This run uses the ASAP7 PDK with modified .lib files. The gates' delay, capacitance and power values were changed, so the results differ from those of the original ASAP7. The other PDK files (.lef, .gds, wire RC) are unchanged.

<file path="config.mk">
export PLATFORM = asap7
export DESIGN_NAME = gpr_wb_arb
export DESIGN_NICKNAME = d
export VERILOG_FILES = /design/src/rtl/gpr_wb_arb_pkg.sv /design/src/rtl/gpr_wb_fifo.sv /design/src/rtl/gpr_wb_arb.sv
export SDC_FILE = /design/constraint.sdc
export NUM_CORES = 1
export LEC_CHECK = 0
export BC_NLDM_LIB_FILES = /design/modified/asap7sc7p5t_AO_RVT_FF_nldm_211120.lib /design/modified/asap7sc7p5t_INVBUF_RVT_FF_nldm_220122.lib /design/modified/asap7sc7p5t_OA_RVT_FF_nldm_211120.lib /design/modified/asap7sc7p5t_SIMPLE_RVT_FF_nldm_211120.lib /design/modified/asap7sc7p5t_SEQ_RVT_FF_nldm_220123.lib
export BUFFER_PORTS_ARGS = -buffer_cell BUFx4_ASAP7_75t_R
export CAP_MARGIN = 10
export CORE_MARGIN = 1.5
export CORE_UTILIZATION = 58
export CORNER = BC
export CTS_BUF_LIST = BUFx8_ASAP7_75t_R BUFx16f_ASAP7_75t_R
export DETAILED_ROUTE_END_ITERATION = 12
export MAX_ROUTING_LAYER = M5
export PLACE_DENSITY = 0.9
export SYNTH_ARGS = -nofsm -noshare
export SYNTH_HDL_FRONTEND = slang
export SYNTH_SLANG_ARGS = --single-unit
</file>
<file path="constraint.sdc">
# times in ps, capacitances in fF
create_clock -name clk -period 140 [get_ports clk]
set_input_delay 7 -clock clk [delete_from_list [all_inputs] [get_ports clk]]
set_output_delay 7 -clock clk [all_outputs]
set_load 10 [all_outputs]
</file>
<file path="src/rtl/gpr_wb_arb_pkg.sv">
// Shared constants and types for the GPR writeback arbiter.
// Carries the cpu.h defines used by the writer side of the register file.
package gpr_wb_arb_pkg;

    localparam int unsigned WB_QDEPTH     = 2;
    localparam int unsigned WB_STARVE_MAX = 4;
    localparam int unsigned REG_ADDR_W    = 5;
    localparam int unsigned WORD_DATA_W   = 32;
    localparam int unsigned REG_NUM       = 32;

    localparam logic ENABLE_  = 1'b0;
    localparam logic DISABLE_ = 1'b1;

    typedef enum logic [1:0] {
        SRC_IDLE,
        SRC_PIPE,
        SRC_QUEUE,
        SRC_BYPASS
    } wb_src_e;

endpackage

</file>
<file path="src/rtl/gpr_wb_fifo.sv">
// Small synchronous FIFO holding {addr, data} multi-cycle results.
// Push is ignored when full and pop is ignored when empty.
module gpr_wb_fifo #(
    parameter int unsigned DEPTH = 2,
    parameter int unsigned WIDTH = 37
) (
    input  logic             clk,
    input  logic             reset,
    input  logic             push,
    input  logic             pop,
    input  logic [WIDTH-1:0] din,
    output logic [WIDTH-1:0] head,
    output logic             full,
    output logic             empty
);

    localparam int unsigned PTR_W = (DEPTH > 1) ? $clog2(DEPTH) : 1;

    logic [WIDTH-1:0] mem [DEPTH];
    logic [PTR_W-1:0] rd_ptr;
    logic [PTR_W-1:0] wr_ptr;
    logic [PTR_W:0]   count;
    logic             do_push;
    logic             do_pop;

    assign full    = (count == (PTR_W + 1)'(DEPTH));
    assign empty   = (count == '0);
    assign do_push = push && !full;
    assign do_pop  = pop && !empty;
    assign head    = mem[rd_ptr];

    always_ff @(posedge clk) begin
        if (do_push) begin
            mem[wr_ptr] <= din;
        end
    end

    // Pointers wrap naturally because DEPTH is a power of two.
    always_ff @(posedge clk) begin
        if (reset) begin
            rd_ptr <= '0;
            wr_ptr <= '0;
            count  <= '0;
        end else begin
            if (do_push) wr_ptr <= wr_ptr + 1'b1;
            if (do_pop)  rd_ptr <= rd_ptr + 1'b1;
            if (do_push && !do_pop)      count <= count + 1'b1;
            else if (do_pop && !do_push) count <= count - 1'b1;
        end
    end

endmodule

</file>
<file path="src/rtl/gpr_wb_arb.sv">
// Owns the GPR write port: merges pipeline writeback with queued or bypassed
// multi-cycle results, and tracks pending multi-cycle destinations.
module gpr_wb_arb
    import gpr_wb_arb_pkg::*;
#(
    parameter int unsigned DATA_W     = WORD_DATA_W,
    parameter int unsigned ADDR_W     = REG_ADDR_W,
    parameter int unsigned REG_NUM    = gpr_wb_arb_pkg::REG_NUM,
    parameter int unsigned QDEPTH     = WB_QDEPTH,
    parameter int unsigned STARVE_MAX = WB_STARVE_MAX
) (
    input  logic              clk,
    input  logic              reset,
    input  logic              pipe_we_,
    input  logic [ADDR_W-1:0] pipe_addr,
    input  logic [DATA_W-1:0] pipe_data,
    output logic              pipe_stall,
    input  logic              mc_issue,
    input  logic [ADDR_W-1:0] mc_issue_addr,
    input  logic              mc_valid,
    input  logic [ADDR_W-1:0] mc_addr,
    input  logic [DATA_W-1:0] mc_data,
    output logic              mc_ready,
    input  logic [ADDR_W-1:0] chk_addr_0,
    input  logic [ADDR_W-1:0] chk_addr_1,
    output logic              busy_0,
    output logic              busy_1,
    output logic              we_,
    output logic [ADDR_W-1:0] wr_addr,
    output logic [DATA_W-1:0] wr_data
);

    localparam int unsigned CNT_W = $clog2(STARVE_MAX + 1);

    wb_src_e                  src;
    logic                     q_push;
    logic                     q_pop;
    logic                     q_full;
    logic                     q_empty;
    logic [ADDR_W+DATA_W-1:0] q_head;
    logic [ADDR_W-1:0]        head_addr;
    logic [DATA_W-1:0]        head_data;
    logic [CNT_W-1:0]         starve_cnt;
    logic [REG_NUM-1:0]       busy;
    logic [REG_NUM-1:0]       busy_nxt;

    assign head_addr  = q_head[ADDR_W+DATA_W-1:DATA_W];
    assign head_data  = q_head[DATA_W-1:0];
    assign mc_ready   = !q_full;
    assign pipe_stall = (starve_cnt == CNT_W'(STARVE_MAX)) && !q_empty;
    assign busy_0     = busy[chk_addr_0];
    assign busy_1     = busy[chk_addr_1];

    always_comb begin
        src = SRC_IDLE;
        if (pipe_stall)      src = SRC_QUEUE;
        else if (!pipe_we_)  src = SRC_PIPE;
        else if (!q_empty)   src = SRC_QUEUE;
        else if (mc_valid)   src = SRC_BYPASS;
    end

    assign q_pop  = (src == SRC_QUEUE);
    assign q_push = mc_valid && mc_ready && (src != SRC_BYPASS);

    gpr_wb_fifo #(
        .DEPTH (QDEPTH),
        .WIDTH (ADDR_W + DATA_W)
    ) u_fifo (
        .clk   (clk),
        .reset (reset),
        .push  (q_push),
        .pop   (q_pop),
        .din   ({mc_addr, mc_data}),
        .head  (q_head),
        .full  (q_full),
        .empty (q_empty)
    );

    // Clear first, then set: a new issue to the retiring register stays busy.
    always_comb begin
        busy_nxt = busy;
        if (src == SRC_QUEUE)  busy_nxt[head_addr] = 1'b0;
        if (src == SRC_BYPASS) busy_nxt[mc_addr]   = 1'b0;
        if (mc_issue)          busy_nxt[mc_issue_addr] = 1'b1;
    end

    always_ff @(posedge clk) begin
        if (reset) begin
            starve_cnt <= '0;
            busy       <= '0;
        end else begin
            busy <= busy_nxt;
            if (q_pop)
                starve_cnt <= '0;
            else if (q_full && (starve_cnt != CNT_W'(STARVE_MAX)))
                starve_cnt <= starve_cnt + 1'b1;
        end
    end

    always_ff @(posedge clk) begin
        if (reset) begin
            we_     <= DISABLE_;
            wr_addr <= '0;
            wr_data <= '0;
        end else begin
            we_ <= DISABLE_;
            unique case (src)
                SRC_PIPE: begin
                    we_     <= ENABLE_;
                    wr_addr <= pipe_addr;
                    wr_data <= pipe_data;
                end
                SRC_QUEUE: begin
                    we_     <= ENABLE_;
                    wr_addr <= head_addr;
                    wr_data <= head_data;
                end
                SRC_BYPASS: begin
                    we_     <= ENABLE_;
                    wr_addr <= mc_addr;
                    wr_data <= mc_data;
                end
                default: ;
            endcase
        end
    end

endmodule
</file>
<file path="asap7_excerpts/config.mk">
# Excerpt of asap7/config.mk
# A value set with ?= is a default, which the design's own settings replace.
export DONT_USE_CELLS          = *x1p*_ASAP7* *xp*_ASAP7*
export DONT_USE_CELLS          += SDF* ICG*
export IO_PLACER_H             ?= M4
export IO_PLACER_V             ?= M5
export MIN_ROUTING_LAYER       ?= M2
export MIN_CLK_ROUTING_LAYER   ?= M4
export MAX_ROUTING_LAYER       ?= M7
</file>
<file path="asap7_excerpts/tech.lef">
# Excerpt of asap7/lef/asap7_tech_1x_201209.lef
LAYER M1
  TYPE ROUTING ;
  DIRECTION VERTICAL ;
  PITCH 0.036 ;
  WIDTH 0.018 ;
END M1
LAYER M2
  TYPE ROUTING ;
  DIRECTION HORIZONTAL ;
  WIDTH 0.018 ;
  PITCH 0.045 0.036 ;
END M2
LAYER M3
  TYPE ROUTING ;
  DIRECTION VERTICAL ;
  PITCH 0.036 ;
  WIDTH 0.018 ;
END M3
LAYER M4
  TYPE ROUTING ;
  DIRECTION HORIZONTAL ;
  PITCH 0.048 ;
  WIDTH 0.024 ;
END M4
LAYER M5
  TYPE ROUTING ;
  DIRECTION VERTICAL ;
  PITCH 0.048 ;
  WIDTH 0.024 ;
END M5
LAYER M6
  TYPE ROUTING ;
  DIRECTION HORIZONTAL ;
  PITCH 0.064 ;
  WIDTH 0.032 ;
END M6
LAYER M7
  TYPE ROUTING ;
  DIRECTION VERTICAL ;
  PITCH 0.064 ;
  WIDTH 0.032 ;
  TYPE ROUTING ;
  DIRECTION VERTICAL ;
END M7
# Excerpt of asap7/lef/asap7sc7p5t_28_R_1x_220121a.lef
SITE asap7sc7p5t
  CLASS CORE ;
  SIZE 0.054 BY 0.270 ;
END asap7sc7p5t
</file>
<file path="asap7_excerpts/setRC.tcl">
# Excerpt of asap7/setRC.tcl
# kohm/um and fF/um, for estimates until the routed wires are extracted.
set_layer_rc -layer M2 -resistance 4.62311E-02 -capacitance 1.84542E-01
set_layer_rc -layer M3 -resistance 3.63251E-02 -capacitance 1.53955E-01
set_layer_rc -layer M4 -resistance 2.03083E-02 -capacitance 1.89434E-01
set_layer_rc -layer M5 -resistance 1.93005E-02 -capacitance 1.71593E-01
set_layer_rc -layer M6 -resistance 1.18619E-02 -capacitance 1.76146E-01
set_layer_rc -layer M7 -resistance 1.25311E-02 -capacitance 1.47030E-01
set_wire_rc -signal -resistance 3.23151E-02 -capacitance 1.73323E-01
set_wire_rc -clock -resistance 5.13971E-02 -capacitance 1.44549E-01
</file>
<file path="asap7_excerpts/modified/cells.lib">
/* Modified .lib (not the original ASAP7 values) */
/* An excerpt, not the whole library; the values are the modified ones that the flow read. Cells:
   for some kinds of gate, the type with the most total area after synthesis of the first run. It
   also covers part of the worst setup path after layout of the first run. Delay tables are given
   for some arcs of that path, cut to the rows and columns near its slews and loads. Of an arc's
   conditions, only those that set its delay on the path are kept. Further tables are examples, with
   their first few index points only. All files have the units and conditions of the first. Other
   cells, attributes and tables are omitted. */
/* /design/modified/asap7sc7p5t_AO_RVT_FF_nldm_211120.lib (modified) */
library (asap7sc7p5t_AO_RVT_FF_nldm_211120) {
  delay_model : table_lookup;
  capacitive_load_unit (1,ff);
  leakage_power_unit : "1pW";
  time_unit : "1ps";
  voltage_unit : "1V";
  nom_voltage : 0.77;
  lu_table_template (delay_template_7x7_x1) {
    variable_1 : input_net_transition;
    variable_2 : total_output_net_capacitance;
  }
  cell (AO21x1_ASAP7_75t_R) {
    area : 0.08748;
    leakage_power () {
      value : 152.548;
    }
    pin (Y) {
      direction : output;
      function : "(A1 * A2) + (B)";
    }
    pin (A1) {
      direction : input;
      capacitance : 0.520807;
    }
    pin (A2) {
      direction : input;
      capacitance : 0.532705;
    }
    pin (B) {
      direction : input;
      capacitance : 0.532949;
    }
  }
  cell (AO33x2_ASAP7_75t_R) {
    area : 0.1458;
    pin (Y) {
      direction : output;
      function : "(A1 * A2 * A3) + (B1 * B2 * B3)";
      timing () {
        related_pin : "A1";
        timing_sense : positive_unate;
        timing_type : combinational;
        when : "(A2 * A3 * B1 * B2 * !B3)";
        cell_fall (delay_template_7x7_x1) {
          index_1 ("5, 10, 20");
          index_2 ("1.44, 2.88, 5.76");
          values ( \
            "18.3984, 20.3512, 23.4761", \
            "19.1514, 21.1034, 24.2283", \
            "20.5706, 22.5223, 25.6565" \
          );
        }
      }
    }
    pin (A1) {
      direction : input;
      capacitance : 0.458516;
    }
    pin (A2) {
      direction : input;
      capacitance : 0.404435;
    }
    pin (A3) {
      direction : input;
      capacitance : 0.432505;
    }
    pin (B1) {
      direction : input;
      capacitance : 0.486663;
    }
    pin (B2) {
      direction : input;
      capacitance : 0.437717;
    }
    pin (B3) {
      direction : input;
      capacitance : 0.455678;
    }
  }
}
/* /design/modified/asap7sc7p5t_INVBUF_RVT_FF_nldm_220122.lib (modified) */
library (asap7sc7p5t_INVBUF_RVT_FF_nldm_211120) {
  lu_table_template (delay_template_7x7_x1) {
    variable_1 : input_net_transition;
    variable_2 : total_output_net_capacitance;
  }
  cell (BUFx2_ASAP7_75t_R) {
    area : 0.0729;
    leakage_power () {
      value : 191.353;
    }
    pin (Y) {
      direction : output;
      function : "A";
    }
    pin (A) {
      direction : input;
      capacitance : 0.455863;
    }
  }
  cell (BUFx6f_ASAP7_75t_R) {
    area : 0.1458;
    pin (Y) {
      direction : output;
      function : "A";
      timing () {
        related_pin : "A";
        timing_sense : positive_unate;
        timing_type : combinational;
        cell_fall (delay_template_7x7_x1) {
          index_1 ("5, 10, 20");
          index_2 ("5.76, 11.52, 23.04");
          values ( \
            "9.3051, 11.2236, 14.6269", \
            "10.4889, 12.4215, 15.818", \
            "12.6593, 14.5565, 17.9511" \
          );
        }
      }
    }
    pin (A) {
      direction : input;
      capacitance : 1.0532;
    }
  }
  cell (INVx1_ASAP7_75t_R) {
    area : 0.04374;
    leakage_power () {
      value : 59.0353;
    }
    pin (Y) {
      direction : output;
      function : "!A";
      timing () {
        related_pin : "A";
        timing_sense : negative_unate;
        timing_type : combinational;
        cell_rise (delay_template_7x7_x1) {
          index_1 ("5, 10");
          index_2 ("0.72, 1.44");
          values ( \
            "2.77995, 3.83699", \
            "3.57106, 4.7371" \
          );
        }
      }
    }
    pin (A) {
      direction : input;
      capacitance : 0.499113;
    }
  }
}
/* /design/modified/asap7sc7p5t_OA_RVT_FF_nldm_211120.lib (modified) */
library (asap7sc7p5t_OA_RVT_FF_nldm_211120) {
  lu_table_template (delay_template_7x7_x1) {
    variable_1 : input_net_transition;
    variable_2 : total_output_net_capacitance;
  }
  power_lut_template (power_template_7x7_x1) {
    variable_1 : input_transition_time;
    variable_2 : total_output_net_capacitance;
  }
  cell (OA211x2_ASAP7_75t_R) {
    area : 0.11664;
    pin (Y) {
      direction : output;
      function : "(A1 * B * C) + (A2 * B * C)";
      timing () {
        related_pin : "B";
        timing_sense : positive_unate;
        timing_type : combinational;
        when : "(A1 * A2 * C)";
        cell_fall (delay_template_7x7_x1) {
          index_1 ("5, 10");
          index_2 ("1.44, 2.88, 5.76");
          values ( \
            "18.9225, 21.0529, 24.4369", \
            "20.0943, 22.2223, 25.6141" \
          );
        }
      }
    }
    pin (A1) {
      direction : input;
      capacitance : 0.584459;
    }
    pin (A2) {
      direction : input;
      capacitance : 0.616053;
    }
    pin (B) {
      direction : input;
      capacitance : 0.471978;
    }
    pin (C) {
      direction : input;
      capacitance : 0.483042;
    }
  }
  cell (OA21x2_ASAP7_75t_R) {
    area : 0.10206;
    leakage_power () {
      value : 189.429;
    }
    pin (Y) {
      direction : output;
      function : "(A1 * B) + (A2 * B)";
      internal_power () {
        related_pin : "B";
        when : "(!A1 * A2)";
        rise_power (power_template_7x7_x1) {
          index_1 ("5, 10");
          index_2 ("1.44, 2.88");
          values ( \
            "0.145926, 0.152679", \
            "0.141961, 0.148266" \
          );
        }
      }
    }
    pin (A1) {
      direction : input;
      capacitance : 0.667826;
    }
    pin (A2) {
      direction : input;
      capacitance : 0.700369;
    }
    pin (B) {
      direction : input;
      capacitance : 0.687227;
    }
  }
}
/* /design/modified/asap7sc7p5t_SIMPLE_RVT_FF_nldm_211120.lib (modified) */
library (asap7sc7p5t_SIMPLE_RVT_FF_nldm_250407) {
  lu_table_template (delay_template_7x7) {
    variable_1 : input_net_transition;
    variable_2 : total_output_net_capacitance;
  }
  power_lut_template (power_template_7x7) {
    variable_1 : input_transition_time;
    variable_2 : total_output_net_capacitance;
  }
  cell (AND3x1_ASAP7_75t_R) {
    area : 0.08748;
    cell_leakage_power : 114.134;
    leakage_power () {
      value : 114.134;
    }
    pin (Y) {
      direction : output;
      function : "(A * B * C)";
      timing () {
        related_pin : "A";
        timing_sense : positive_unate;
        timing_type : combinational;
        cell_rise (delay_template_7x7) {
          index_1 ("5, 10");
          index_2 ("0.72, 1.44, 2.88");
          values ( \
            "11.7051, 13.6075, 16.8559", \
            "12.6383, 14.5301, 17.7735" \
          );
        }
      }
    }
    pin (A) {
      direction : input;
      capacitance : 0.640256;
    }
    pin (B) {
      direction : input;
      capacitance : 0.600198;
    }
    pin (C) {
      direction : input;
      capacitance : 0.632509;
    }
  }
  cell (NAND2x1_ASAP7_75t_R) {
    area : 0.08748;
    cell_leakage_power : 132.171;
    leakage_power () {
      value : 132.171;
    }
    pin (Y) {
      direction : output;
      function : "(!A) + (!B)";
      timing () {
        related_pin : "A";
        timing_sense : negative_unate;
        timing_type : combinational;
        cell_fall (delay_template_7x7) {
          index_1 ("5, 10, 20, 40");
          index_2 ("0.72, 1.44");
          values ( \
            "3.28818, 4.15815", \
            "3.7855, 4.75135", \
            "4.42618, 5.5403", \
            "5.18764, 6.60695" \
          );
        }
      }
      internal_power () {
        related_pin : "B";
        rise_power (power_template_7x7) {
          index_1 ("5, 10");
          index_2 ("0.72, 1.44");
          values ( \
            "0.204604, 0.223698", \
            "0.186611, 0.203177" \
          );
        }
      }
    }
    pin (A) {
      direction : input;
      capacitance : 0.863184;
    }
    pin (B) {
      direction : input;
      capacitance : 0.86444;
    }
  }
  cell (NOR2x1_ASAP7_75t_R) {
    area : 0.08748;
    cell_leakage_power : 57.7999;
    leakage_power () {
      value : 57.7999;
    }
    pin (Y) {
      direction : output;
      function : "(!A * !B)";
      timing () {
        related_pin : "A";
        timing_sense : negative_unate;
        timing_type : combinational;
        cell_rise (delay_template_7x7) {
          index_1 ("5, 10");
          index_2 ("0.72, 1.44, 2.88");
          values ( \
            "3.98137, 5.08985, 7.25789", \
            "4.69651, 5.84037, 8.01925" \
          );
        }
      }
    }
    pin (A) {
      direction : input;
      capacitance : 1.02407;
    }
    pin (B) {
      direction : input;
      capacitance : 1.03794;
    }
  }
  cell (OR3x1_ASAP7_75t_R) {
    area : 0.08748;
    cell_leakage_power : 125.228;
    leakage_power () {
      value : 125.228;
    }
    pin (Y) {
      direction : output;
      function : "(A) + (B) + (C)";
      timing () {
        related_pin : "C";
        timing_sense : positive_unate;
        timing_type : combinational;
        cell_fall (delay_template_7x7) {
          index_1 ("5, 10");
          index_2 ("0.72, 1.44");
          values ( \
            "14.4161, 16.2901", \
            "15.0617, 16.935" \
          );
        }
      }
    }
    pin (A) {
      direction : input;
      capacitance : 0.549104;
    }
    pin (B) {
      direction : input;
      capacitance : 0.515077;
    }
    pin (C) {
      direction : input;
      capacitance : 0.542865;
    }
  }
  cell (XNOR2x2_ASAP7_75t_R) {
    area : 0.16038;
    cell_leakage_power : 419.873;
    leakage_power () {
      value : 419.873;
    }
    pin (Y) {
      direction : output;
      function : "(A * B) + (!A * !B)";
      timing () {
        related_pin : "A";
        timing_sense : non_unate;
        timing_type : combinational;
        cell_rise (delay_template_7x7) {
          index_1 ("5, 10, 20");
          index_2 ("1.44, 2.88");
          values ( \
            "13.8927, 15.4118", \
            "14.6668, 16.1895", \
            "16.0216, 17.5425" \
          );
        }
      }
    }
    pin (A) {
      direction : input;
      capacitance : 1.10388;
    }
    pin (B) {
      direction : input;
      capacitance : 1.03463;
    }
  }
}
/* /design/modified/asap7sc7p5t_SEQ_RVT_FF_nldm_220123.lib (modified) */
library (asap7sc7p5t_SEQ_RVT_FF_nldm_220123) {
  lu_table_template (delay_template_7x7) {
    variable_1 : input_net_transition;
    variable_2 : total_output_net_capacitance;
  }
  power_lut_template (passive_power_template_7x1) {
    variable_1 : input_transition_time;
  }
  cell (DFFHQNx1_ASAP7_75t_R) {
    area : 0.2916;
    leakage_power () {
      value : 280.298;
    }
    pin (QN) {
      direction : output;
      function : "IQN";
      timing () {
        related_pin : "CLK";
        timing_sense : non_unate;
        timing_type : rising_edge;
        cell_rise (delay_template_7x7) {
          index_1 ("5, 10, 20");
          index_2 ("2.88, 5.76, 11.52");
          values ( \
            "25.5197, 30.9897, 40.5647", \
            "26.4433, 31.9256, 41.5084", \
            "28.0024, 33.4733, 43.0475" \
          );
        }
      }
    }
    pin (CLK) {
      direction : input;
      capacitance : 0.568991;
      internal_power () {
        when : "(!D * !QN)";
        fall_power (passive_power_template_7x1) {
          index_1 ("5, 10");
          values ( \
            "0.890524, 0.883336" \
          );
        }
      }
    }
    pin (D) {
      direction : input;
      capacitance : 0.677272;
    }
    ff (IQN,IQNN) {
      clocked_on : "CLK";
      next_state : "!D";
    }
  }
}
</file>
# results with the modified .lib
After elaboration in Yosys (flattened, before gate mapping)
Memories as Yosys holds them, arrays and structs flattened. A register that Yosys moved wholly into a read port is not among the register bits.
Cells that the tools add are included.
W data, S select, Z words.
{"block": "word_totals", "output_inout_bits": 42, "ramBits": 74, "register_bits": 77, "wordCells": 80, "n_memories": 1}
{"name": "u_fifo.mem", "depth": 2, "width": 37, "read_ports": 1, "rd_ports_with_merged_regs": 1, "write_ports": 1, "line_no": "gpr_wb_fifo.sv:19", "text": "logic [WIDTH-1:0] mem [DEPTH];"}
{"block": "op_classes", "n_reduce_logical": 20, "addsub": 5, "n_eq_ne": 7, "n_lt_le_gt_ge": 8, "bitwise": 5, "mux": 26}
{"operator": "$mux W32", "count": 3}
{"operator": "$pmux W32 S3", "count": 1}
{"operator": "$and A32 B32 Y32", "count": 2}
{"operator": "$not A32 Y32", "count": 2}
{"operator": "$or A32 B32 Y32", "count": 1}
{"operator": "$lt A5 B6 Y1 const B", "count": 5}
{"operator": "$demux W1 S5", "count": 3}
{"operator": "$ge A5 B1 Y1 const B", "count": 3}
{"operator": "$pmux W5 S3", "count": 1}
{"operator": "$mux W2", "count": 6}
{"operator": "$logic_and A1 B1 Y1", "count": 11}
{"operator": "$bmux W1 S5", "count": 2}
{"operator": "$mux W1", "count": 10}
{"operator": "$eq A2 B2 Y1 const B", "count": 3}
{"operator": "$logic_not A1 Y1", "count": 4}
{"operator": "$add A3 B1 Y3 const B", "count": 1}
{"operator": "$eq A3 B3 Y1 const B", "count": 1}
{"operator": "$ne A3 B3 Y1 const B", "count": 1}
{"operator": "$reduce_bool A3 Y1", "count": 1}
{"operator": "$reduce_or A3 Y1", "count": 1}
{"operator": "$add A1 B1 Y1 const B", "count": 2}
{"operator": "$add A2 B1 Y2 const B", "count": 1}
{"operator": "$eq A2 B1 Y1 const B", "count": 1}
{"operator": "$logic_not A2 Y1", "count": 1}
{"operator": "4 further kinds", "count": 4}

Depth between registers and ports, before layout
Gate-level depths: netlist of the first run.
{"block": "depth", "depth_word": 11, "mapped_depth": 8, "depth_no_buf": 5}

Hierarchy
From an unflattened synthesis of the first run, not the netlist that was laid out.
{"block": "hier_totals", "cells_unflattened": 1040, "hier_area_um2": 124.061}
{"mod": "gpr_wb_arb", "cells_each": 649, "n_inst": 1, "seq_area_each_um2": 21.287, "area_each_um2": 73.512}
{"mod": "gpr_wb_fifo", "cells_each": 391, "n_inst": 1, "seq_area_each_um2": 23.036, "area_each_um2": 50.549}

Worst setup path after synthesis of the first run
OpenSTA, ideal clock, no wires.
{"block": "synth_path", "path_kind": "flip-flop to flip-flop", "from": "register u_fifo.count[1]", "to": "register wr_data[10]", "arrival_time_ps": 111.4, "setup_time_ps": 6.8, "path_stages_with_launch": 8, "setup_slack_ps": 21.8, "synth_period_minus_slack_ps": 118.2, "path_cell_list": "DFFHQNx1 -> NAND2x2 -> AND4x1 -> BUFx6f -> OA22x2 -> BUFx6f -> OA222x2 -> AOI211x1"}
{"block": "synth_via", "elab_chain_cells": 6}
{"element": "start: declaration", "line_no": "gpr_wb_fifo.sv:22", "text": "logic [PTR_W:0] count;"}
{"element": "start signal: assignment", "line_no": "gpr_wb_fifo.sv:47", "text": "if (do_push && !do_pop) count <= count + 1'b1;"}
{"element": "start signal: assignment", "line_no": "gpr_wb_fifo.sv:48", "text": "else if (do_pop && !do_push) count <= count - 1'b1;"}
{"element": "$logic_not A2 Y1 *", "line_no": "gpr_wb_fifo.sv:27", "text": "assign empty = (count == '0);"}
{"element": "$logic_not A1 Y1 *", "line_no": "gpr_wb_arb.sv:50", "text": "assign pipe_stall = (starve_cnt == CNT_W'(STARVE_MAX)) && !q_empty;"}
{"element": "$logic_and A1 B1 Y1 *", "line_no": "gpr_wb_arb.sv:50"}
{"element": "via pipe_stall", "line_no": "gpr_wb_arb.sv:17", "text": "output logic pipe_stall,"}
{"element": "$mux W2 *", "line_no": "gpr_wb_arb.sv:56", "text": "if (pipe_stall) src = SRC_QUEUE;"}
{"element": "$eq A2 B2 Y1 or $eq A2 B1 Y1 (tied branches)", "line_no": "gpr_wb_arb.sv:107", "text": "unique case (src)"}
{"element": "$pmux W32 S3 or $reduce_bool A3 Y1 (tied branches)"}
{"element": "end signal: assignment", "line_no": "gpr_wb_arb.sv:111", "text": "wr_data <= pipe_data;"}
{"element": "end signal: assignment", "line_no": "gpr_wb_arb.sv:116", "text": "wr_data <= head_data;"}
{"element": "end signal: assignment", "line_no": "gpr_wb_arb.sv:121", "text": "wr_data <= mc_data;"}
{"element": "end: declaration", "line_no": "gpr_wb_arb.sv:30", "text": "output logic [DATA_W-1:0] wr_data"}
The timed path passes the listed nets; every way through them passes the cells marked *.
A chain may end at the register's enable or synchronous reset.

Worst setup path after layout of the first run
{"block": "layout_path", "from": "register busy[11]", "to": "output busy_1"}
{"block": "layout_via", "elab_chain_cells": 2}
{"element": "start: declaration", "line_no": "gpr_wb_arb.sv:44", "text": "logic [REG_NUM-1:0] busy;"}
{"element": "start signal: assignment", "line_no": "gpr_wb_arb.sv:92", "text": "busy <= busy_nxt;"}
{"element": "$bmux W1 S5", "line_no": "gpr_wb_arb.sv:52", "text": "assign busy_1 = busy[chk_addr_1];"}
{"element": "$mux W1 (implied by the code)", "line_no": "gpr_wb_arb.sv:52"}
{"element": "end: declaration", "line_no": "gpr_wb_arb.sv:27", "text": "output logic busy_1,"}
No other way between the ends. The select of a mux whose other input is x is not followed.

Use of the excerpt's cells after synthesis of the first run
{"lib_cell": "DFFHQNx1", "count": 152, "total_area_um2": 44.323}
{"lib_cell": "NAND2x1", "count": 205, "total_area_um2": 17.933}
{"lib_cell": "OA21x2", "count": 81, "total_area_um2": 8.267}
{"lib_cell": "OA211x2", "count": 64, "total_area_um2": 7.465}
{"lib_cell": "AO21x1", "count": 69, "total_area_um2": 6.036}
{"lib_cell": "INVx1", "count": 99, "total_area_um2": 4.330}
{"lib_cell": "BUFx2", "count": 55, "total_area_um2": 4.010}
{"lib_cell": "AND3x1", "count": 31, "total_area_um2": 2.712}
{"lib_cell": "NOR2x1", "count": 27, "total_area_um2": 2.362}
{"lib_cell": "OR3x1", "count": 22, "total_area_um2": 1.925}
{"lib_cell": "BUFx6f", "count": 5, "total_area_um2": 0.729}
{"lib_cell": "XNOR2x2", "count": 3, "total_area_um2": 0.481}
{"lib_cell": "AO33x2", "count": 2, "total_area_um2": 0.292}
{"lib_cell": "other types (20)", "count": 185, "total_area_um2": 23.007}
{"lib_cell": "all cells", "count": 1000, "total_area_um2": 123.872}

Slew, load and delay along the final worst setup path of the first run
With extracted wires. A load is pins plus wire; the timer also models wire resistance, so a delay can differ from the table's value at that load.
{"block": "layout_path_start", "path_kind": "flip-flop to output port", "launch_clk_at_ps": 42.4}
{"lib_cell": "DFFHQNx1", "pins": "CLK->QN", "edge_in_out": "rise->rise", "wire_delay_in_ps": 0.0, "input_slew_ps": 7.3, "fanout": 3, "load_cap_fF": 3.20, "cell_delay_ps": 26.4, "t_out_ps": 68.9}
{"lib_cell": "NAND2x1", "pins": "A->Y", "edge_in_out": "rise->fall", "wire_delay_in_ps": 0.3, "input_slew_ps": 17.0, "fanout": 1, "load_cap_fF": 0.60, "cell_delay_ps": 4.0, "t_out_ps": 73.2}
{"lib_cell": "OA211x2", "pins": "B->Y", "edge_in_out": "fall->fall", "wire_delay_in_ps": 0.1, "input_slew_ps": 6.7, "fanout": 1, "load_cap_fF": 0.69, "cell_delay_ps": 18.2, "t_out_ps": 91.5}
{"lib_cell": "OR3x1", "pins": "C->Y", "edge_in_out": "fall->fall", "wire_delay_in_ps": 0.1, "input_slew_ps": 6.8, "fanout": 1, "load_cap_fF": 0.71, "cell_delay_ps": 14.6, "t_out_ps": 106.2}
{"lib_cell": "AO33x2", "pins": "A1->Y", "edge_in_out": "fall->fall", "wire_delay_in_ps": 0.1, "input_slew_ps": 6.1, "fanout": 1, "load_cap_fF": 0.71, "cell_delay_ps": 17.6, "t_out_ps": 123.8}
{"lib_cell": "OR3x1", "pins": "A->Y", "edge_in_out": "fall->fall", "wire_delay_in_ps": 0.1, "input_slew_ps": 6.1, "fanout": 1, "load_cap_fF": 1.17, "cell_delay_ps": 14.5, "t_out_ps": 138.3}
{"lib_cell": "BUFx6f", "pins": "A->Y", "edge_in_out": "fall->fall", "wire_delay_in_ps": 0.1, "input_slew_ps": 7.9, "fanout": 1, "load_cap_fF": 10.16, "cell_delay_ps": 11.0, "t_out_ps": 149.4}
{"block": "layout_path_end", "arrival_time_ps": 150.2, "t_required_ps": 133.0, "setup_slack_ps": -17.2}

# results with the modified .lib
==> results of run 1 <==
routing by layer:
metal / up-vias / routed length, um
M1: 4001 / -
M2: 5655 / 1060
M6: 0 / 0
M3: 908 / 1660
M4: 119 / 406
M5: 0 / 133
M7: - / 0
synth_stat cells (all sizes together):
cell type	count	area, um^2
OA222	11	1.92
OR5	2	0.233
OR2	2	0.175
NOR3	1	0.160
OA21	81	8.27
OAI21	1	0.117
AND5	1	0.117
OA211	64	7.46
OR4	2	0.204
AO33	2	0.292
AO31	1	0.233
AND2	25	2.25
OR3	22	1.92
AOI21	34	3.97
INV	99	4.33
OA22	1	0.146
AND3	31	2.71
NOR2	28	2.51
AND4	13	1.33
BUF	79	6.75
DFFHQN	152	44.3
AO221	34	4.96
AO21	69	6.04
AOI211	12	2.10
AO32	24	2.80
XNOR2	3	0.481
NAND2	206	18.1
timing repair:
item / in CTS / in global routing
setup buffers: 2 / 0
hold buffers: 137 / 16
hold endpoints to repair: 128 / 28
pin swaps: 18 / 0
endpoints found under the setup margin: 2 / 10
gates resized for setup: 4 / 2
registers in the layout, indices dropped and copies added (netlist names), named ones only:
name           flops
busy              32
starve_cnt         3
u_fifo.count       2
u_fifo.mem        74
u_fifo.rd_ptr      1
u_fifo.wr_ptr      1
we_                1
wr_addr            5
wr_data           32
final cells by class:
cell class | instances | share of cell area, %
inverters | 99 | 2.77
clock inverters | 15 | 1.70
multi-input cells | 670 | 43.8
flip-flops and latches | 152 | 28.4
repair buffers | 314 | 17.9
clock buffers | 17 | 3.40
well taps | 106 | 1.98
power by group through the flow:
stage / sequential [W] / clock, W / combinational [W]
after floorplan: 0.00287 / 0 / 0.00132
after global placement: 0.00290 / 0 / 0.00159
after detailed placement: 0.00290 / 0 / 0.00161
after CTS: 0.00287 / 0.00211 / 0.00172
after global routing: 0.00289 / 0.00217 / 0.00182
final: 0.00288 / 0.00213 / 0.00176
worst register-to-register path, stage by stage (launching register included):
cell and delay [ps]:
DFFHQNx2_ASAP7_75t_R 33, NAND2x2_ASAP7_75t_R 9, AND4x1_ASAP7_75t_R 24, OA22x2_ASAP7_75t_R 24, OA222x2_ASAP7_75t_R 25, AOI211x1_ASAP7_75t_R 5, BUFx2_ASAP7_75t_R 11
metrics by stage:
step                cells  hold WS [ps]  power (W)  setup WS [ps]  area (um^2)
finish               1373         0.148    0.00677          -17.2          156
global route         1373        -0.394    0.00688          -20.7          156
CTS                  1357         0.133    0.00670          -11.0          155
detailed placement   1186          23.1    0.00452           11.6          137
global placement     1186          23.3    0.00449           12.4          137
floorplan            1000          12.4    0.00419           21.8          124
placed cells by master, fill, tap and decap left out, types with 2 or more instances in the layout:
cell and count:
OA222x2_ASAP7_75t_R 11, OA211x2_ASAP7_75t_R 64, AND4x1_ASAP7_75t_R 13, AOI211x1_ASAP7_75t_R 12, OR5x1_ASAP7_75t_R 2, AO33x2_ASAP7_75t_R 2, INVx1_ASAP7_75t_R 100, AND3x1_ASAP7_75t_R 31
CKINVDCx8_ASAP7_75t_R 2, NOR2x1_ASAP7_75t_R 27, DFFHQNx1_ASAP7_75t_R 150, OR4x1_ASAP7_75t_R 2, AND2x2_ASAP7_75t_R 24, AO32x1_ASAP7_75t_R 24, NAND2x1_ASAP7_75t_R 205, BUFx4_ASAP7_75t_R 133
BUFx2_ASAP7_75t_R 153, OA21x2_ASAP7_75t_R 81, INVx6_ASAP7_75t_R 3, OR3x1_ASAP7_75t_R 22, BUFx6f_ASAP7_75t_R 14, OR2x2_ASAP7_75t_R 2, AO221x1_ASAP7_75t_R 34, DFFHQNx2_ASAP7_75t_R 2
BUFx3_ASAP7_75t_R 14, XNOR2x2_ASAP7_75t_R 3, BUFx16f_ASAP7_75t_R 16, CKINVDCx6p67_ASAP7_75t_R 2, AOI21x1_ASAP7_75t_R 34, AO21x1_ASAP7_75t_R 69, INVx5_ASAP7_75t_R 5
how the worst min path moves through the flow:
stage,startpoint,to,cells after the start
2_1_floorplan,mc_data[10],u_fifo.mem[0][10],1
3_3_place_gp,wr_data[7],wr_data[7],1
3_5_place_dp,wr_addr[2],wr_addr[2],1
4_1_cts,pipe_data[27],wr_data[27],3
5_1_grt,mc_data[7],u_fifo.mem[0][7],4
6_report,mc_data[7],u_fifo.mem[0][7],4
cells by family after synthesis:
group / count (synthesis)
AOI/OAI and AO/OA: 334
xor gates and xnor gates: 3
buffers and inverters: 178
DFF: 152
and+or+nand+nor: 333
==> results.rst, run 1 <==
.. list-table::
   :header-rows: 1

   * - Metric
     - Value
   * - Maximum clock path buffer count
     - 2
   * - Setup Skew
     - between 10 and 15 ps
   * - Overflow left after global routing
     - 0
   * - Overall fraction of global-route tracks in use
     - roughly 16%
   * - Ordered list of cells on the worst path
     - NAND2x1, OA211x2, OR3x1, AO33x2, OR3x1, BUFx6f
   * - Crit Path Max Fanout
     - 3
   * - Type of the setup path with the least slack
     - flop to primary output
   * - Number of max-cap violations
     - 0
   * - Number of global-route vias before repair
     - 9817
   * - Row count
     - 53
   * - R2R setup slack
     - just under 3 ps
   * - Fraction of power consumed by the clock network
     - 31.4%
   * - Number of cells on the worst reg-to-reg path
     - 6
   * - Via density per instance
     - around 8
   * - Latest clock arrival within the worst-skew pair
     - 43 ps
   * - Total routed wirelength
     - 3270 um
   * - Avg Cell Area, Syn
     - 0.124 um^2
   * - Share of the core filled with cells
     - 74.9%
   * - Period minus WS final
     - 157 ps
   * - Area taken by flip-flops and latches
     - 44.4 um^2
   * - Final count of negative-setup-slack endpoints
     - 2
   * - Cell area after synthesis
     - approximately 120 um^2
   * - Internal power component
     - 0.00484 W
   * - Antenna Violating Nets Remaining
     - 0
   * - Compound-cell area share of the yosys netlist
     - between 30% and 40%
   * - Clock buffers created by TritonCTS
     - 17
   * - Number of hold-slack violations in the final timing report
     - 0
   * - Seq cells post-synth
     - approximately 150
   * - Data arrival time of the worst path
     - 150 ps
   * - GPL Wtd Cong
     - 0.654
   * - Initial cell density of the core
     - roughly three fifths
   * - Combinational share of power
     - 26.1%
   * - M3 capacity usage during global routing
     - 25.7%
   * - # port buffers
     - approximately 140
   * - Fraction of layout cells with a size suffix above 1
     - around 43%
   * - Critical Path End Type
     - primary output
   * - FILL cells
     - 811
   * - Die area
     - 310 um^2
   * - DR pass1 iterations
     - 4
   * - Antenna diodes
     - 0
   * - Max-slew violation total from the final report
     - 0
   * - Core area
     - ~210 um^2
   * - Vias after detailed routing
     - about 11000
   * - Top Family by Delay on Critical Path
     - compound AO/OA/AOI/OAI gates
   * - Peak VDD IR
     - 15600 uV
   * - Setup tns final
     - -34.0 ps
   * - HP Class
     - primary input to flop
   * - Sequential share of the synthesized area
     - 35.8%
   * - Required time of the worst setup path
     - 133 ps
   * - Net switching share of the total power
     - 28.5%
   * - Actual slew at the worst max-slew pin
     - between 60 and 70 ps
   * - Outcome
     - finished with violations
   * - WL/cell
     - 2.38 um
   * - Most used cell along the critical path
     - OR3x1_ASAP7_75t_R
   * - CTS tree
     - done
   * - Setup repair after global routing missed its margin
     - true
   * - Crit. Startpoint
     - busy[11]
   * - Area of the multi-input gates
     - 68.5 um^2
   * - Number of remaining DRC errors
     - 0
   * - Power dissipated by switching net loads
     - 0.00193 W
   * - Number of design-rule violations left by the first detailed-router iteration
     - 422
   * - Die Span Y
     - 17.6 um
   * - IO Count
     - 136
   * - Flop pwr share
     - 42.5%
   * - Number of library cell types mapped by synthesis
     - 33
   * - Pin count of the biggest net entering global routing
     - 45
   * - Nets@finish
     - 1348
   * - Global-route wire length before repair
     - 4980 um
   * - Buffers and inverters on the worst path
     - 1
   * - Number of stages on the worst setup path
     - 6
   * - Clock-pin slew reported for the worst setup and hold paths after clock tree synthesis
     - about 7.8 ps
   * - Critical Path End
     - busy_1
   * - Share of the synthesized netlist area taken by xor and xnor gates
     - 0.388%
   * - X dimension of the die
     - about 18 um
   * - Simple logic cell fraction of the synthesized area
     - between 20% and 30%
   * - Yosys Warn Count
     - 1
   * - GR M4 Demand/Resource
     - 3.66%
   * - H-tree depth
     - 4
   * - Half-perimeter wire length after detailed placement
     - 2020 um
   * - Arithmetic-cell share of the synthesized area counting full adders, half adders and majority gates
     - 0%
   * - Relative max-transition margin
     - between 70% and 80%
   * - Pwr per Cell Area
     - 43300 nW/um^2
   * - Critical-path top delay cell
     - DFFHQNx1_ASAP7_75t_R
   * - Gate count after technology mapping
     - 1000
   * - Crit share post-route
     - 112%
   * - Largest family of logic cells by synthesized area
     - compound AO/OA/AOI/OAI gates
   * - Leakage power total
     - 187 nW
   * - Syn-to-layout area delta
     - 26.1%
   * - Timing-limited maximum frequency
     - 6360 MHz
   * - M2 track demand over resource
     - 27.0%
   * - Crit path setup slack, layout
     - -17.2 ps
   * - Worst r2r src
     - u_fifo.count[0]
   * - Violated checks
     - negative setup slack
   * - GRT Max-Usage Layer
     - M2
   * - Cell chosen for the clock root
     - BUFx8_ASAP7_75t_R
   * - Reg-to-Reg End
     - wr_data[16]
   * - Maximum cell stage delay along the critical path
     - between 20 and 30 ps
   * - Clock Sink Count
     - 152
   * - Element type at the critical path start
     - flop
   * - Syn nets
     - 1094
Note: power is estimated with default switching activity, not from simulation.
==> run 2, diff against run 1 <==
Settings changed: GPL_ROUTABILITY_DRIVEN set to 0, SYNTH_HIERARCHICAL set to 1, SYNTH_MINIMUM_KEEP_SIZE set to 0.
# results with the modified .lib
==> run 2 against run 1 <==
Compared with the run above: the run still ends with negative setup slack unresolved; combinational power is 38% higher; die area is 0.13% higher; fmax is 4.3% higher; synthesized area is 0.15% higher; total power is 15% higher; critical endpoint is now busy_0; highest routed layer unchanged.
==> results.rst, run 2 <==
.. list-table::
   :header-rows: 1

   * - Metric
     - Value
   * - Number of global-route vias before repair
     - 9897 (+0.81%)
   * - Leakage power total
     - 188 nW (+0.77%)
   * - Avg Cell Area, Syn
     - 0.119 um^2 (-3.7%)
   * - WL/cell
     - 2.30 um (-3.1%)
   * - Peak VDD IR
     - 16600 uV (+6.5%)
   * - Post-synth top area share
     - 35.7% (-0.055 points)
   * - Gate count after technology mapping
     - 1040 (+4.0%)
   * - M4 wire length
     - 325 um (-20%)
   * - Hold WS
     - 2.06 ps (+1.91 ps)
   * - Non-filler instance count after layout
     - 1411 (+2.8%)
   * - Outcome
     - finished with violations
   * - Internal power component
     - 0.00553 W (+14%)
   * - Type of the setup path with the least slack
     - flop to primary output
   * - Total M3 wirelength after detailed routing
     - 1690 um (+1.9%)
   * - X dimension of the die
     - 17.6 um (about the same)
   * - HP Class
     - primary input to flop
   * - Total placed cells including tap cells
     - 1201 (+1.3%)
   * - Die area
     - 311 um^2 (+0.13%)
   * - Power dissipated by switching net loads
     - 0.00222 W (+15%)
   * - Half-perimeter wire length after detailed placement
     - 1950 um (-3.5%)
   * - Via density per instance
     - 7.59 (-2.5%)
   * - Dominant cells by area after synthesis
     - DFFHQNx1_ASAP7_75t_R 36%, OA211x2_ASAP7_75t_R 7.0%, OR3x1_ASAP7_75t_R 5.9%, NOR2x1_ASAP7_75t_R 5.7%, NAND2x1_ASAP7_75t_R 5.6%
   * - Initial cell density of the core
     - 59.5% (+0.091 points)
   * - Data arrival time of the worst path
     - 144 ps (-6 ps)
   * - Crit Path Max Fanout
     - 3 (unchanged)
   * - Final count of negative-setup-slack endpoints
     - 2 (unchanged)
   * - DR pass1 iterations
     - 4 (unchanged)
   * - Crit share post-route
     - 108% (-4.6 points)
   * - # port buffers
     - 135 (unchanged)
   * - Antenna diodes
     - 0 (unchanged)
   * - Most frequently used flop master after synthesis
     - DFFHQNx1_ASAP7_75t_R
   * - Overflow left after global routing
     - 0 (unchanged)
   * - Flop pwr share
     - 40.6% (-1.9 points)
   * - Fraction of layout cells with a size suffix above 1
     - 46.2% (+3.7 points)
   * - Largest register FFs
     - 74 (unchanged)
   * - Number of hold-slack violations in the final timing report
     - 0 (unchanged)
   * - Element type at the critical path start
     - flop
   * - Period minus WS final
     - 151 ps (-6.48 ps)
   * - Core area
     - 209 um^2 (unchanged)
   * - Pin count of the biggest net entering global routing
     - 45 (unchanged)
   * - Critical Path End Type
     - primary output
   * - Max-slew violation total from the final report
     - 0 (unchanged)
   * - Nets@finish
     - 1386 (+2.8%)
   * - Net switching share of the total power
     - 28.7% (+0.20 points)
   * - Fraction of power consumed by the clock network
     - 28.1% (-3.3 points)
   * - Number of design-rule violations left by the first detailed-router iteration
     - 425 (+0.71%)
   * - Cell area after synthesis
     - 124 um^2 (+0.15%)
   * - Vias after detailed routing
     - 10700 (+0.24%)
   * - Most frequent cells in the layout
     - 169 x BUFx2_ASAP7_75t_R, 152 x DFFHQNx1_ASAP7_75t_R, 138 x INVx1_ASAP7_75t_R
   * - Required time of the worst setup path
     - 133 ps (about the same)
   * - Row count
     - 53 (unchanged)
   * - Violated checks
     - negative setup slack
   * - Fraction of registers with async set or reset after synthesis
     - 0% (unchanged)
   * - Overall fraction of global-route tracks in use
     - 16.0% (-0.15 points)
   * - Number of library cell types mapped by synthesis
     - 29 (-12%)
   * - Highest Signal Layer
     - M5
   * - Cell type with the highest aggregate area in the netlist
     - DFFHQNx1_ASAP7_75t_R
   * - Actual slew at the worst max-slew pin
     - 78.1 ps (+9.85 ps)
   * - Most common cell after layout, fill and taps aside
     - BUFx2_ASAP7_75t_R
   * - Relative max-transition margin
     - 75.6% (-3.1 points)
   * - Most used cell along the critical path
     - OR3x1_ASAP7_75t_R
   * - Number of remaining DRC errors
     - 0 (unchanged)
   * - Critical-path top delay cell
     - DFFHQNx1_ASAP7_75t_R
   * - Yosys Warn Count
     - 33 (+32)
   * - Top Family by Delay on Critical Path
     - compound AO/OA/AOI/OAI gates
   * - Syn-to-layout area delta
     - 26.0% (about the same)
   * - Timing-limited maximum frequency
     - 6630 MHz (+4.3%)
   * - R2R setup slack
     - 2 ps (about the same)
   * - Maximum cell stage delay along the critical path
     - 26 ps (about the same)
   * - Most common cell in the netlist
     - DFFHQNx1_ASAP7_75t_R
   * - Area taken by flip-flops and latches
     - 44.3 um^2 (about the same)
   * - IO Count
     - 136 (unchanged)
   * - Cell chosen for the clock root
     - BUFx8_ASAP7_75t_R
   * - Syn nets
     - 1134 (+3.7%)
   * - Latest clock arrival within the worst-skew pair
     - 38 ps (-5 ps)
   * - Sum of routed wire segments on M2
     - 1100 um (+3.1%)
   * - Clock buffers created by TritonCTS
     - 17 (unchanged)
   * - Ordered list of cells on the worst path
     - NAND2x1, OA211x2, OR3x1, AO33x2, OR3x1, BUFx6f
   * - Global-route wire length before repair
     - 4930 um (-1.0%)
   * - Pwr per Cell Area
     - 49600 nW/um^2 (+14%)
   * - Total routed wirelength
     - 3250 um (-0.43%)
   * - FILL cells
     - 854 (+5.3%)
   * - Area of the multi-input gates
     - 63.8 um^2 (-6.8%)
   * - Setup Skew
     - 4.08 ps (-6.07 ps)
   * - Setup tns final
     - -21.1 ps (+12.9 ps)
   * - Maximum clock path buffer count
     - 2 (unchanged)
   * - CTS tree
     - done
   * - Ranking of synthesized cells by instance count
     - 152 x DFFHQNx1_ASAP7_75t_R, 140 x INVx1_ASAP7_75t_R, 84 x OR3x1_ASAP7_75t_R, 81 x NOR2x1_ASAP7_75t_R, 79 x NAND2x1_ASAP7_75t_R
   * - Clock-pin slew reported for the worst setup and hold paths after clock tree synthesis
     - 8 ps (about the same)
   * - Buffers and inverters on the worst path
     - 1 (unchanged)
   * - Seq cells post-synth
     - 152 (unchanged)
   * - Die Span Y
     - 17.6 um (about the same)
   * - Clock Sink Count
     - 152 (unchanged)
   * - Number of max-cap violations
     - 0 (unchanged)
   * - Register with the most flip-flops
     - u_fifo/mem
   * - Biggest regs
     - u_fifo/mem (74), busy (32), wr_data (32)
   * - Antenna Violating Nets Remaining
     - 0 (unchanged)
   * - Crit path setup slack, layout
     - -10.7 ps (+6.48 ps)
   * - Combinational share of power
     - 31.3% (+5.2 points)
   * - Setup repair after global routing missed its margin
     - true
   * - Worst Setup Slack post-DPL
     - 7.55 ps (-4.04 ps)
   * - H-tree depth
     - 4 (unchanged)
   * - Sequential share of the synthesized area
     - 35.7% (-0.055 points)
[run 2: what timing repair did]
action / in CTS / in global routing
gates resized for setup: 4 / 6
setup endpoints to repair: 2 / 27
hold buffers: 160 / 9
setup buffers: 3 / 5
hold endpoints to repair: 143 / 16
cloned: 0 / 1
pin swaps: 19 / 2
[run 2: final cells by class]
class	instances	area share [%]
Clock inverter	15	2.19
Sequential cell	152	28.4
Multi-Input combinational cell	639	40.8
Inverter	142	4.05
Tap cell	106	1.98
Clock buffer	17	3.40
Timing Repair Buffer	340	19.2
[run 2: routing by layer]
layer / vias up / track usage (%)
M7: - / -
M6: 0 / -
M5: 0 / 3.42
M4: 135 / 2.90
M3: 880 / 27.3
M2: 5638 / 25.7
M1: 4056 / -
[run 2: cell families after synthesis]
logic type / Yosys count / synth area share [%]
flip-flops: 152 / 35.7
AO/OA/AOI/OAI: 298 / 26.7
buffers and inverters: 250 / 13.1
AND/OR/NAND/NOR: 338 / 24.2
XOR/XNOR: 2 / 0.259
[run 2: stage by stage]
stage	instance area [um^2]	power (W)	util (%)
floorplan	125	0.00498	-
global placement	134	0.00524	64.3
detailed placement	134	0.00526	64.3
CTS	155	0.00766	74.2
global route	156	0.00789	74.9
finish	156	0.00775	74.9
[run 2: final timing paths]
kind,from,endpoint,depth (start not counted)
max,busy[10],busy_0,6
min,mc_data[10],u_fifo/mem[0][10],4
max reg2reg,flop,busy[28],7
min reg2reg,u_fifo/mem[1][26],u_fifo/mem[1][26],2
[run 2: power groups by stage]
stage | Combinational, W | Sequential (W) | Clock, W
final | 0.00243 | 0.00315 | 0.00218
after global routing | 0.00250 | 0.00316 | 0.00222
after CTS | 0.00234 | 0.00314 | 0.00218
after detailed placement | 0.00209 | 0.00317 | 0
after global placement | 0.00207 | 0.00317 | 0
after floorplan | 0.00182 | 0.00315 | 0
[run 2: tightest hold or removal path, delay by kind of cell]
kind                   cells  cell delay [ps]
buffers and inverters      3               28
AOI/OAI and AO/OA          1               11
==> run 3, diff against run 2 <==
Settings changed: BUFFER_PORTS_ARGS -buffer_cell BUFx4_ASAP7_75t_R to unset, DONT_BUFFER_PORTS set to 1, PLACE_DENSITY 0.9 to 0.84.
# results with the modified .lib
==> run 3 against run 2 <==
Compared with the run above: the flow still finishes with violations (negative setup slack); critical path depth is 1 lower; sequential cell count stayed put; die area stayed put; register-to-register slack worse by 3 ps; critical endpoint is now busy_1; largest cell class unchanged; largest power group unchanged.
==> results.rst, run 3 (synthesis results as in run 2) <==
.. list-table::
   :header-rows: 1

   * - Metric
     - Value
   * - Ordered list of cells on the worst path
     - NAND2x1, OA211x2, OR3x1, AO33x2, OR3x2
   * - Cell chosen for the clock root
     - BUFx8_ASAP7_75t_R
   * - DR pass1 iterations
     - 4 (unchanged)
   * - HP Class
     - primary input to flop
   * - Core area
     - 209 um^2 (unchanged)
   * - Total placed cells including tap cells
     - 1060 (-12%)
   * - Crit. Startpoint
     - busy[3]
   * - Non-filler instance count after layout
     - 1384 (-1.9%)
   * - Post-placement cell area
     - 120 um^2 (-11%)
   * - Nets@finish
     - 1359 (-1.9%)
   * - Number of cells on the worst reg-to-reg path
     - 8 (+1)
   * - Number of global-route vias before repair
     - 9222 (-6.8%)
   * - Setup tns final
     - -23.1 ps (-1.97 ps)
   * - Period minus WS final
     - 152 ps (+0.798 ps)
   * - Die Span Y
     - 17.6 um (unchanged)
   * - Pin count of the biggest net entering global routing
     - 44 (-2.2%)
   * - Register with the most flip-flops
     - u_fifo/mem
   * - Maximum cell stage delay along the critical path
     - 26 ps (about the same)
   * - Buffers and inverters on the worst path
     - 0 (-1)
   * - Global-route wire length before repair
     - 4600 um (-6.7%)
   * - Total routed wirelength
     - 3310 um (+1.8%)
   * - Crit Path Max Fanout
     - 3 (unchanged)
   * - Setup Skew
     - 5.52 ps (+1.44 ps)
   * - Crit path setup slack, layout
     - -11.5 ps (-0.798 ps)
   * - Maximum clock path buffer count
     - 2 (unchanged)
   * - IO Count
     - 136 (unchanged)
   * - Antenna Violating Nets Remaining
     - 0 (unchanged)
   * - Outcome
     - finished with violations
   * - Via density per instance
     - 7.73 (+1.8%)
   * - Reg-to-Reg End
     - u_fifo/mem[0][25]
   * - Overflow left after global routing
     - 0 (unchanged)
   * - Pwr per Cell Area
     - 50100 nW/um^2 (+1.1%)
   * - Data arrival time of the worst path
     - 145 ps (about the same)
   * - Type of the setup path with the least slack
     - flop to primary output
   * - Largest register FFs
     - 74 (unchanged)
   * - Hold WS
     - 1.64 ps (-0.416 ps)
   * - Power dissipated by switching net loads
     - 0.00215 W (-3.3%)
   * - Most common cell after layout, fill and taps aside
     - BUFx2_ASAP7_75t_R
   * - Clock-pin slew reported for the worst setup and hold paths after clock tree synthesis
     - 8 ps (about the same)
   * - WL/cell
     - 2.39 um (+3.8%)
   * - Clock buffers created by TritonCTS
     - 17 (unchanged)
   * - Number of hold-slack violations in the final timing report
     - 0 (unchanged)
   * - Actual slew at the worst max-slew pin
     - 80.8 ps (+2.75 ps)
   * - Crit share post-route
     - 108% (+0.57 points)
   * - # port buffers
     - 0 (-100%)
   * - Final count of negative-setup-slack endpoints
     - 3 (+1)
   * - Max-slew violation total from the final report
     - 0 (unchanged)
   * - Half-perimeter wire length after detailed placement
     - 1870 um (-3.8%)
   * - M3 capacity usage during global routing
     - 25.1% (-2.2 points)
   * - Violated checks
     - negative setup slack
   * - Flop pwr share
     - 42.0% (+1.4 points)
   * - Clock Sink Count
     - 152 (unchanged)
   * - Area of the multi-input gates
     - 63.8 um^2 (about the same)
   * - Critical Path End
     - busy_1
   * - Number of design-rule violations left by the first detailed-router iteration
     - 336 (-21%)
   * - Syn-to-layout area delta
     - 20.8%
   * - M2 track demand over resource
     - 23.8% (-1.8 points)
   * - Fraction of layout cells with a size suffix above 1
     - 45.6% (-0.59 points)
   * - Critical Path End Type
     - primary output
   * - FILL cells
     - 913 (+6.9%)
   * - CTS tree
     - done
   * - Number of stages on the worst setup path
     - 5 (-1)
   * - Leakage power total
     - 175 nW (-6.8%)
   * - Overall fraction of global-route tracks in use
     - 15.0% (-0.95 points)
   * - Die area
     - 311 um^2 (unchanged)
   * - Row count
     - 53 (unchanged)
   * - H-tree depth
     - 4 (unchanged)
   * - Worst r2r src
     - u_fifo/count[1]
   * - Timing-limited maximum frequency
     - 6600 MHz (-0.53%)
   * - Critical-path top delay cell
     - OR3x2_ASAP7_75t_R
   * - Antenna diodes
     - 0 (unchanged)
   * - Initial cell density of the core
     - 59.5% (unchanged)
   * - Peak VDD IR
     - 20200 uV (+22%)
   * - Net switching share of the total power
     - 28.6% (-0.081 points)
   * - Top Family by Delay on Critical Path
     - simple AND/OR/NAND/NOR gates
   * - Element type at the critical path start
     - flop
   * - Area of all placed cells without fillers
     - 150 um^2 (-4.1%)
   * - Biggest regs
     - u_fifo/mem (74), busy (32), wr_data (32)
   * - Combinational share of power
     - 29.8% (-1.5 points)
   * - Number of remaining DRC errors
     - 0 (unchanged)
   * - Required time of the worst setup path
     - 133 ps (about the same)
   * - Area taken by flip-flops and latches
     - 44.4 um^2 (about the same)
   * - R2R setup slack
     - -0.7 ps (-3 ps)
   * - Most frequent cells in the layout
     - 286 x BUFx2_ASAP7_75t_R, 150 x DFFHQNx1_ASAP7_75t_R, 137 x INVx1_ASAP7_75t_R
   * - Latest clock arrival within the worst-skew pair
     - 39 ps (about the same)
   * - Vias after detailed routing
     - 10700 (-0.12%)
   * - Internal power component
     - 0.00536 W (-3.0%)
   * - GR M4 Demand/Resource
     - 3.36% (+0.46 points)
   * - Setup repair after global routing missed its margin
     - true
   * - X dimension of the die
     - 17.6 um (unchanged)
   * - Fraction of power consumed by the clock network
     - 28.2% (about the same)
   * - GRT Max-Usage Layer
     - M3
   * - Total power consumption of the routed design
     - 0.00751 W (-3.1%)
   * - Number of max-cap violations
     - 0 (unchanged)
   * - Relative max-transition margin
     - 74.7% (-0.86 points)
[run 3: cell types whose count changed in the layout (fill, tap and decap cells not counted), sizes merged]
cell	change
BUF	-26
CKINVDC	-1
INV	+1
OA211	-1
[run 3: cell type report]
type | count | area share (%)
Clock inverter | 15 | 1.94
Inverter | 142 | 4.23
Clock buffer | 17 | 3.54
Multi-Input combinational cell | 638 | 42.6
Sequential cell | 152 | 29.6
Tap cell | 106 | 2.06
Timing Repair Buffer | 314 | 16.0
[run 3: how the worst min path moves through the flow]
| stage | endpoint | from | cells after the start |
|---|---|---|---|
| after floorplan | u_fifo/count[0] | reset | 1 |
| after global placement | u_fifo/count[0] | reset | 1 |
| after detailed placement | u_fifo/count[0] | reset | 1 |
| after CTS | wr_data[26] | pipe_data[26] | 2 |
| after global routing | wr_data[12] | pipe_data[12] | 4 |
| final | wr_data[5] | pipe_data[5] | 4 |
[run 3: power by group through the flow]
stage	Combinational [W]	Clock, W	Sequential (W)
after detailed placement	0.00182	0	0.00318
final	0.00224	0.00212	0.00316
after global routing	0.00231	0.00216	0.00317
after floorplan	0.00182	0	0.00315
after global placement	0.00180	0	0.00318
after CTS	0.00210	0.00211	0.00314
[run 3: stage by stage]
stage                     setup slack, ps  util (%)
after detailed placement             9.85      57.4
after global routing                -15.8      71.8
final                               -11.5      71.8
after global placement               11.3      57.4
after CTS                           -11.7      69.1
after floorplan                     -6.67         -
[run 3: worst register-to-register path, delay by kind of cell, from the launching register on]
kind                   cells  stage delay, ps
AND/OR/NAND/NOR            4              53
flip-flops                 1              29
buffers and inverters      2              22
AO/OA/AOI/OAI              2              28
[run 3: per-layer routing]
metal | wire [um] | vias up
M1 | - | 3999
M2 | 1070 | 5617
M3 | 1710 | 924
M4 | 350 | 156
M5 | 180 | 0
M6 | 0 | 0
M7 | 0 | -
[run 3: timing repair]
item                                   in CTS  in global routing
hold buffers                              220                 66
pin swaps                                  12                  3
setup endpoints to repair                   2                 41
setup buffers                               2                  4
resized for setup                           2                 11
endpoints found under the hold margin     150                 62
